$ cat src/rtl/pid_altitude_ctrl.sv
// ---------------------------------------------------------------------------
// pid_altitude_ctrl
//   Three-stage PI altitude controller for the thrust mixer path.
//   Stage 1 registers the altitude error and the per-sample gains.
//   Stage 2 updates the saturating integrator and forms the P term.
//   Stage 3 forms the I term, adds P + I and clamps to a signed 15-bit word.
//   One sample per clock; source_data_valid pulses 3 edges after sampling.
//
//   Optional build macro: PID_ALTITUDE_ANTI_WINDUP_EN
//     When defined, the integrator holds its value for a sample whose error
//     has the same sign as the most recent output, if that output was clamped.
// ---------------------------------------------------------------------------
module pid_altitude_ctrl #(
  parameter int KP_SHIFT = 2,
  parameter int KI_SHIFT = 4,
  parameter int INT_W    = 24
) (
  input  logic               clk,
  input  logic               reset,
  input  logic               sink_data_valid,
  input  logic [7:0]         sink_command,
  input  logic [15:0]        sink_data,
  input  logic [7:0]         sink_kp,
  input  logic [7:0]         sink_ki,
  output logic               source_data_valid,
  output logic signed [14:0] source_pid
);

  // Error spans [-65535, +4080]: 18 signed bits hold it without overflow.
  localparam int ERR_W = 18;
  // Gains are zero-extended to 9 signed bits before multiplying.
  localparam int GAIN_W = 9;
  localparam int P_W    = ERR_W + GAIN_W;
  localparam int I_W    = INT_W + GAIN_W;
  // One guard bit above the wider term keeps P + I exact.
  localparam int SUM_W  = ((I_W > P_W) ? I_W : P_W) + 1;
  localparam int OUT_W  = 15;

  localparam logic signed [INT_W-1:0] INT_MAX = {1'b0, {(INT_W-1){1'b1}}};
  localparam logic signed [INT_W-1:0] INT_MIN = {1'b1, {(INT_W-1){1'b0}}};
  localparam logic signed [SUM_W-1:0] OUT_MAX = SUM_W'(16383);
  localparam logic signed [SUM_W-1:0] OUT_MIN = -SUM_W'(16384);

  // -------------------------------------------------------------------------
  // Stage 1: error and gains
  // -------------------------------------------------------------------------
  logic                    s1_valid_q;
  logic signed [ERR_W-1:0] s1_err_q;
  logic [7:0]              s1_kp_q;
  logic [7:0]              s1_ki_q;
  logic signed [ERR_W-1:0] err_d;

  // Setpoint is the coarse command scaled by 16 mm; both operands zero-extended.
  always_comb begin
    err_d = $signed({6'b0, sink_command, 4'b0}) - $signed({2'b0, sink_data});
  end

  // Capture error and gains on a qualified sample; the valid bit always advances.
  // NOTE: every clocked register uses non-blocking assignment so all stages see
  // the pre-edge values of their neighbours and the pipeline shifts in lock-step.
  always_ff @(posedge clk or negedge reset) begin
    if (!reset) begin
      s1_valid_q <= 1'b0;
      s1_err_q   <= '0;
      s1_kp_q    <= '0;
      s1_ki_q    <= '0;
    end else begin
      s1_valid_q <= sink_data_valid;
      if (sink_data_valid) begin
        s1_err_q <= err_d;
        s1_kp_q  <= sink_kp;
        s1_ki_q  <= sink_ki;
      end
    end
  end

  // -------------------------------------------------------------------------
  // Stage 2: integrator and P term
  // -------------------------------------------------------------------------
  logic                    s2_valid_q;
  logic signed [P_W-1:0]   s2_p_q;
  logic [7:0]              s2_ki_q;
  logic signed [INT_W-1:0] integ_q;
  logic signed [INT_W-1:0] integ_d;
  logic signed [INT_W:0]   integ_sum;
  logic signed [INT_W-1:0] integ_sat;
  logic                    integ_hold;
  logic signed [P_W-1:0]   p_prod;
  logic signed [P_W-1:0]   p_d;

  logic                    out_valid_q;
  logic signed [OUT_W-1:0] pid_q;

`ifdef PID_ALTITUDE_ANTI_WINDUP_EN
  logic                    out_sat_q;
  logic                    out_sat_d;

  // Hold while the last output was clamped and this error pushes the same way.
  always_comb begin
    integ_hold = out_sat_q && (s1_err_q != '0) && (s1_err_q[ERR_W-1] == pid_q[OUT_W-1]);
  end
`else
  // Without anti-windup the integrator is limited only by its own clamp.
  always_comb begin
    integ_hold = 1'b0;
  end
`endif

  // Saturating integrator update; the extra sum bit detects overflow exactly.
  // NOTE: each combinational output gets a default before any branch so no
  // path leaves it unassigned and no latch is inferred.
  always_comb begin
    integ_sum = (INT_W+1)'(integ_q) + (INT_W+1)'(s1_err_q);
    integ_sat = integ_sum[INT_W-1:0];
    if (integ_sum[INT_W] != integ_sum[INT_W-1]) begin
      integ_sat = integ_sum[INT_W] ? INT_MIN : INT_MAX;
    end
    integ_d = integ_q;
    if (s1_valid_q && !integ_hold) begin
      integ_d = integ_sat;
    end
  end

  // Proportional term: 9x18 signed product then arithmetic shift (floors).
  always_comb begin
    p_prod = $signed({1'b0, s1_kp_q}) * s1_err_q;
    p_d    = p_prod >>> KP_SHIFT;
  end

  // Stage-2 registers; integ_q then holds integrator_new for stage 3.
  always_ff @(posedge clk or negedge reset) begin
    if (!reset) begin
      s2_valid_q <= 1'b0;
      s2_p_q     <= '0;
      s2_ki_q    <= '0;
      integ_q    <= '0;
    end else begin
      s2_valid_q <= s1_valid_q;
      integ_q    <= integ_d;
      if (s1_valid_q) begin
        s2_p_q  <= p_d;
        s2_ki_q <= s1_ki_q;
      end
    end
  end

  // -------------------------------------------------------------------------
  // Stage 3: I term, sum and output clamp
  // -------------------------------------------------------------------------
  logic signed [I_W-1:0]   i_prod;
  logic signed [I_W-1:0]   i_term;
  logic signed [SUM_W-1:0] sum;
  logic signed [OUT_W-1:0] pid_d;
  logic                    pid_clamped;

  // integ_q is read before this edge's update, so it belongs to the stage-3 sample.
  always_comb begin
    i_prod      = $signed({1'b0, s2_ki_q}) * integ_q;
    i_term      = i_prod >>> KI_SHIFT;
    sum         = SUM_W'(i_term) + SUM_W'(s2_p_q);
    pid_d       = sum[OUT_W-1:0];
    pid_clamped = 1'b0;
    if (sum > OUT_MAX) begin
      pid_d       = OUT_MAX[OUT_W-1:0];
      pid_clamped = 1'b1;
    end else if (sum < OUT_MIN) begin
      pid_d       = OUT_MIN[OUT_W-1:0];
      pid_clamped = 1'b1;
    end
  end

`ifdef PID_ALTITUDE_ANTI_WINDUP_EN
  always_comb begin
    out_sat_d = pid_clamped;
  end

  // Remember whether the most recent output was clamped.
  always_ff @(posedge clk or negedge reset) begin
    if (!reset) begin
      out_sat_q <= 1'b0;
    end else if (s2_valid_q) begin
      out_sat_q <= out_sat_d;
    end
  end
`endif

  // Output register: one-cycle valid pulse, value held between pulses.
  always_ff @(posedge clk or negedge reset) begin
    if (!reset) begin
      out_valid_q <= 1'b0;
      pid_q       <= '0;
    end else begin
      out_valid_q <= s2_valid_q;
      if (s2_valid_q) begin
        pid_q <= pid_d;
      end
    end
  end

  assign source_data_valid = out_valid_q;
  assign source_pid        = pid_q;

  // The clamp flag only feeds anti-windup; keep it referenced in both builds.
  logic unused_clamped;
  assign unused_clamped = pid_clamped;

endmodule

$ cat config.mk
export PLATFORM = ihp-sg13g2
export DESIGN_NAME = pid_altitude_ctrl
export DESIGN_NICKNAME = d
export VERILOG_FILES = /design/src/rtl/pid_altitude_ctrl.sv
export SDC_FILE = /design/constraint.sdc
export NUM_CORES = 1
export LEC_CHECK = 0
export BUFFER_PORTS_ARGS = -buffer_cell sg13g2_buf_2
export CAP_MARGIN = 20
export CORE_ASPECT_RATIO = 0.6
export CORE_MARGIN = 24
export CORE_UTILIZATION = 50
export CTS_BUF_LIST = sg13g2_buf_2
export DETAILED_ROUTE_END_ITERATION = 10
export PLACE_DENSITY = 0.75
export SLEW_MARGIN = 20
export SYNTH_ARGS = -nofsm -noshare
export SYNTH_HDL_FRONTEND = slang
export SYNTH_SLANG_ARGS = --single-unit
$ cat constraint.sdc
create_clock -name clk -period 4.55 [get_ports clk]
set_input_delay 0.6825 -clock clk [delete_from_list [all_inputs] [get_ports clk]]
set_output_delay 0.6825 -clock clk [all_outputs]
set_load 0.02 [all_outputs]
==> impl_metrics.ini, run 1 <==
[sta]
fmax_mhz = 195
final_max_slew_viol_count = 0
rsz0062_at_grt = yes
drv_fanout = 1
skew_ps = 28.6
hold_viol = 0
worst_slew_pin_slew_ps = 773
min_period_ps = 5120
setup_tns_ps = -7880
setup_viol = 15
setup_ws_ps = -567
slew_headroom_pct = 69.2
finalCritPeriodShare_pct = 112

[routing]
dr_wl_metal3_mm = 47.3
vias = 27500
metal2_length_mm = 46.5
wl_per_cell_um = 21.9
dr_wl_metal4_mm = 5.71
drtIter0Drc = 1769
wl_mm = 99.7
vias_per_cell = 6.05
drc = 0
first_pass_iters = 5
antenna_left = 0

[setup_path]
crit_buf_inv = 15
worst_setup_path_start_kind = flip-flop
path_class = flip-flop to flip-flop
path_delay_family = simple AND/OR/NAND/NOR gates
crit_path_end_kind = flip-flop
worstPathArrival_ps = 5430
path_common_cell = buf_1
critPathMaxFanout = 8
crit_required_ps = 4870
slowest_stage = or4_1
max_stage_delay_ps = 260

[yosys]
synth-xor-area-share_pct = 20.6
synthDistinctLibCells = 36
ys_warn_count = 1
synth_comb_area_leader = simple AND/OR/NAND/NOR gates
synth-seq-cells = 106
netlist_area_um2 = 41400
synthCells = 3694
synth.yosys.seq_area_share_pct = 12.6
synth_mux_area_share_pct = 2.50
synth_area_per_cell_um2 = 11.2
synth-simple-area-share_pct = 30.4
synth_compound_area_share_pct = 22.3
synth_fp_nets = 3737
synth_ff_type = dfrbpq_1

[floorplan]
fp-row-count = 58
dieArea_um2 = 114000
core_area_um2 = 81300
taps = 0
fp.dieW_um = 419
die_h_um = 271
start_util_pct = 50.8
top_level_ports = 59

[global_route]
grt_max_degree = 17
gr-usage-all-layers_pct = 10.9
grt_pass1_vias = 26300
grt-ovfl-total = 0
grt_pass1_wl_mm = 157
antenna_found_initial = 3

[clock_tree]
cts_tree = done
clk_latency_ps = 440
clockBufferDepth = 2
clk_pin_slew_ps = 110
cts_sinks = 106
root_buffer = buf_2
cts_max_level = 4
cts_buffers = 17
cts_hold_buf = 0

[place]
portBuffers = 58
place_ws_ps = -466
dp_hpwl_mm = 79.8
gp_congestion = 0.496

[min_path]
hp-class = flip-flop to flip-flop

[final_layout]
nets = 4586
multi_input_area_um2 = 31600
drive_above_1_share_pct = 7.98
seq_area_um2 = 5240
num_antenna_cells = 0
syn2layout_area_growth_pct = 15.9
fill_cells = 4749

[status]
status = finished, violations left
violations = max-fanout violations, negative setup slack

[run]
maxCapViolCount = 0
## final timing paths
path	from	endpoint	slack [ps]	depth (start not counted)
setup / recovery	s2_ki_q[2]$_DFFE_PN0P_	source_pid[0]$_DFFE_PN0P_	-570	40
hold / removal	s1_ki_q[6]$_DFFE_PN0P_	s2_ki_q[6]$_DFFE_PN0P_	300	2
setup reg to reg	s2_ki_q[2]$_DFFE_PN0P_	source_pid[0]$_DFFE_PN0P_	-570	40
hold reg to reg	s1_ki_q[6]$_DFFE_PN0P_	s2_ki_q[6]$_DFFE_PN0P_	300	2
max in group asynchronous	reset	s1_err_q[10]$_DFFE_PN0P_	3050	5
min in group asynchronous	reset	s2_p_q[2]$_DFFE_PN0P_	540	1
## per-layer routing
layer / vias up / share of wire [%] / GRT usage [%]
Metal1: 14100 / - / -
Metal5: - / 0.17 / 0
Metal4: 30 / 5.7 / 0.283
Metal3: 1070 / 47 / 19.5
Metal2: 12300 / 47 / 24.4
## flip-flops by register name (all words and copies together) (netlist names)
name	cells
s2_p_q	23
s1_err_q	17
s1_ki_q	8
s2_valid_q	1
s1_valid_q	1
integ_q	24
s2_ki_q	8
s1_kp_q	8
source_pid	15
source_data_valid	1
## tightest hold or removal path: stages, from the launching register on
cell and delay (ps):
dfrbpq_1 220, nand2_1 40, o21ai_1 40
## cell families after synthesis
group / count (synthesis)
AO/OA/AOI/OAI: 918
buffers and inverters: 540
XOR/XNOR: 586
AND/OR/NAND/NOR: 1487
flip-flops: 106
multiplexers: 57
## cell usage after synthesis, types with 8 or more instances
library cell	count	area share [%]
a21oi_1	217	4.8
and2_1	95	2.1
nor4_1	18	0.47
nand4_1	75	2.0
nand2b_1	98	2.2
xnor2_1	427	15
nand3_1	96	2.1
inv_1	123	1.6
buf_1	262	4.6
xor2_1	159	5.6
nor2_1	259	4.5
dfrbpq_1	106	13
nor3_1	70	1.5
mux2_1	57	2.5
and3_1	16	0.49
nand2_1	558	9.8
nor2b_1	46	1.0
or2_1	89	2.0
buf_4	49	1.7
a21o_1	88	2.7
a22oi_1	150	3.9
or3_1	13	0.40
nand3b_1	22	0.68
or4_1	8	0.28
o21ai_1	408	9.0
buf_8	37	2.1
buf_2	64	1.4
a221oi_1	51	1.8
and4_1	14	0.49
## stage by stage
stage | instances | hold slack (ps) | util (%) | cell area, µm²
3_3_place_gp | 4250 | 282 | 55.3 | 45000
3_5_place_dp | 4251 | 285 | 55.3 | 45000
2_1_floorplan | 3694 | 191 | - | 41400
5_1_grt | 4547 | 307 | 58.9 | 47900
6_report | 4547 | 304 | 58.9 | 47900
4_1_cts | 4439 | 300 | 57.5 | 46700
## area by class of cell
type | count | area share (%)
clock buffers | 17 | 0.322
clock inverters | 6 | 0.0681
inverters | 126 | 1.45
multi-input cells | 3048 | 66.0
flip-flops and latches | 106 | 10.9
repair buffers | 1244 | 21.2
## what timing repair did
item | 4_1_cts | 5_1_grt
gates resized for setup | 79 | 95
pin swaps | 111 | 136
setup buffers | 168 | 119
setup endpoints to repair | 15 | 42
endpoints found under the hold margin | 0 | 0
## placed cells by master (no fill, tap or decap), drive strengths merged, types with 95 or more instances in the layout
master	n
a21oi	221
and2	95
xnor2	427
inv	132
nand3	96
nor2	260
xor2	159
dfrbpq	106
nand2b	98
nand2	561
o21ai	408
buf	1261
a22oi	150
Power of run 1 is not shown: default switching activity piles up to over one toggle a cycle in this logic, so the estimate is an artifact.
==> inputs of run 2 (changes only) <==
--- a/config.mk
+++ b/config.mk
@@ -7,12 +7,14 @@
 export LEC_CHECK = 0
 export BUFFER_PORTS_ARGS = -buffer_cell sg13g2_buf_2
 export CAP_MARGIN = 20
+export CELL_PAD_IN_SITES_DETAIL_PLACEMENT = 0
+export CELL_PAD_IN_SITES_GLOBAL_PLACEMENT = 2
 export CORE_ASPECT_RATIO = 0.6
 export CORE_MARGIN = 24
-export CORE_UTILIZATION = 50
+export CORE_UTILIZATION = 30
 export CTS_BUF_LIST = sg13g2_buf_2
 export DETAILED_ROUTE_END_ITERATION = 10
-export PLACE_DENSITY = 0.75
+export PLACE_DENSITY = 0.74
 export SLEW_MARGIN = 20
 export SYNTH_ARGS = -nofsm -noshare
 export SYNTH_HDL_FRONTEND = slang
==> impl_metrics.ini, run 2 (same netlist as run 1, synthesis figures left out) <==
[routing]
drc = 0
dr_wl_metal3_mm = 54.7
metal2_length_mm = 46.4
vias_per_cell = 5.76
top_layer = Metal5
wl_per_cell_um = 22.8
first_pass_iters = 5
vias = 25900
dr_wl_metal4_mm = 1.72
antenna_left = 0
wl_mm = 103
drtIter0Drc = 1018

[sta]
hold-worst-slack_ps = 311
skew_ps = 33.5
worst_slew_pin_slew_ps = 734
finalCritPeriodShare_pct = 111
rsz0062_at_grt = yes
drv_fanout = 1
fmax_mhz = 198
min_period_ps = 5040
setup_ws_ps = -494
setup_viol = 15
slew_headroom_pct = 70.7
final_max_slew_viol_count = 0
hold_viol = 0

[clock_tree]
cts_sinks = 106
cts_hold_buf = 0
root_buffer = buf_2
cts_max_level = 4
clk_pin_slew_ps = 110
cts_tree = done
cts_buffers = 17
clk_latency_ps = 460
clockBufferDepth = 2

[final_layout]
syn2layout_area_growth_pct = 14.9
final_common_cell = buf_1
largest_registers = integ_q x24, s2_p_q x23, s1_err_q x17
num_antenna_cells = 0
nets = 4542
multi_input_area_um2 = 31500
seq_area_um2 = 5220
largest_reg_flops = 24
final_cell_mix = buf_1 (956), nand2_1 (551), xnor2_1 (427), o21ai_1 (408), nor2_1 (253)
drive_above_1_share_pct = 7.31
fill_cells = 9400
top_register = integ_q

[floorplan]
die_h_um = 336
dieArea_um2 = 177000
fp.dieW_um = 527
taps = 0
top_level_ports = 59
start_util_pct = 30.5
fp-row-count = 75
core_area_um2 = 136000

[global_route]
grt-ovfl-total = 0
grt_pass1_vias = 26600
grt_pass1_wl_mm = 162
antenna_found_initial = 1
grt_max_degree = 17
gr-usage-all-layers_pct = 7.47

[setup_path]
worst_setup_path_start_kind = flip-flop
max_stage_delay_ps = 250
critPathMaxFanout = 8
slowest_stage = dfrbpq_2
worstPathArrival_ps = 5370
crit_required_ps = 4880
crit_path_end_kind = flip-flop
path_class = flip-flop to flip-flop

[place]
dp_hpwl_mm = 86.7
portBuffers = 58
gp_congestion = 0.464

[status]
status = finished, violations left
violations = max-fanout violations, negative setup slack

[run]
maxCapViolCount = 0

[min_path]
hp-class = flip-flop to flip-flop
run 2: layout make-up:
cell class	count	share of cell area, %
Sequential cell	106	11.0
Multi-Input combinational cell	3048	66.3
Timing Repair Buffer	1200	20.9
Inverter	126	1.45
Clock inverter	6	0.0687
Clock buffer	17	0.324
run 2: repair_timing:
action | 4_1_cts | 5_1_grt
resized for setup | 82 | 30
endpoints found under the setup margin | 15 | 41
setup buffers | 126 | 29
pin swaps | 132 | 58
run 2: worst paths after layout:
check                      slack (ps)  cells after the start                          to                       start
min in group asynchronous         570                      1       s2_p_q[0]$_DFFE_PN0P_                       reset
max reg2reg                      -490                     33   source_pid[6]$_DFFE_PN0P_      s2_ki_q[4]$_DFFE_PN0P_
max                              -490                     33   source_pid[6]$_DFFE_PN0P_      s2_ki_q[4]$_DFFE_PN0P_
max in group asynchronous        3070                      4      s1_ki_q[6]$_DFFE_PN0P_                       reset
min                               310                      2  source_pid[14]$_DFFE_PN0P_  source_pid[14]$_DFFE_PN0P_
min reg2reg                       310                      2  source_pid[14]$_DFFE_PN0P_  source_pid[14]$_DFFE_PN0P_
run 2: metal layers:
| layer | vias to the layer above | track usage [%] |
|---|---|---|
| Metal1 | 14000 | - |
| Metal2 | 11600 | 14.8 |
| Metal3 | 259 | 14.9 |
| Metal4 | 6 | 0.0778 |
| Metal5 | - | 0 |
run 2: per-stage QoR:
step	utilization, %	setup WS (ps)	instances	area [µm²]	setup TNS [ps]
6_report	35.0	-494	4503	47500	-6370
5_1_grt	35.0	-902	4503	47500	-12760
4_1_cts	34.8	-308	4480	47200	-3710
3_5_place_dp	33.7	-626	4334	45800	-8410
3_3_place_gp	33.7	-471	4333	45800	-6170
2_1_floorplan	-	1.14	3694	41400	0
run 2: worst max-delay path: cells and delay by family, from the launching register on:
family / cells / cell delay (ps)
flops: 1 / 250
compound gates: 11 / 1580
simple gates: 9 / 1350
mux: 1 / 190
buf+inv: 7 / 770
xor+xnor: 5 / 770
Power of run 2 is left out for the same reason.
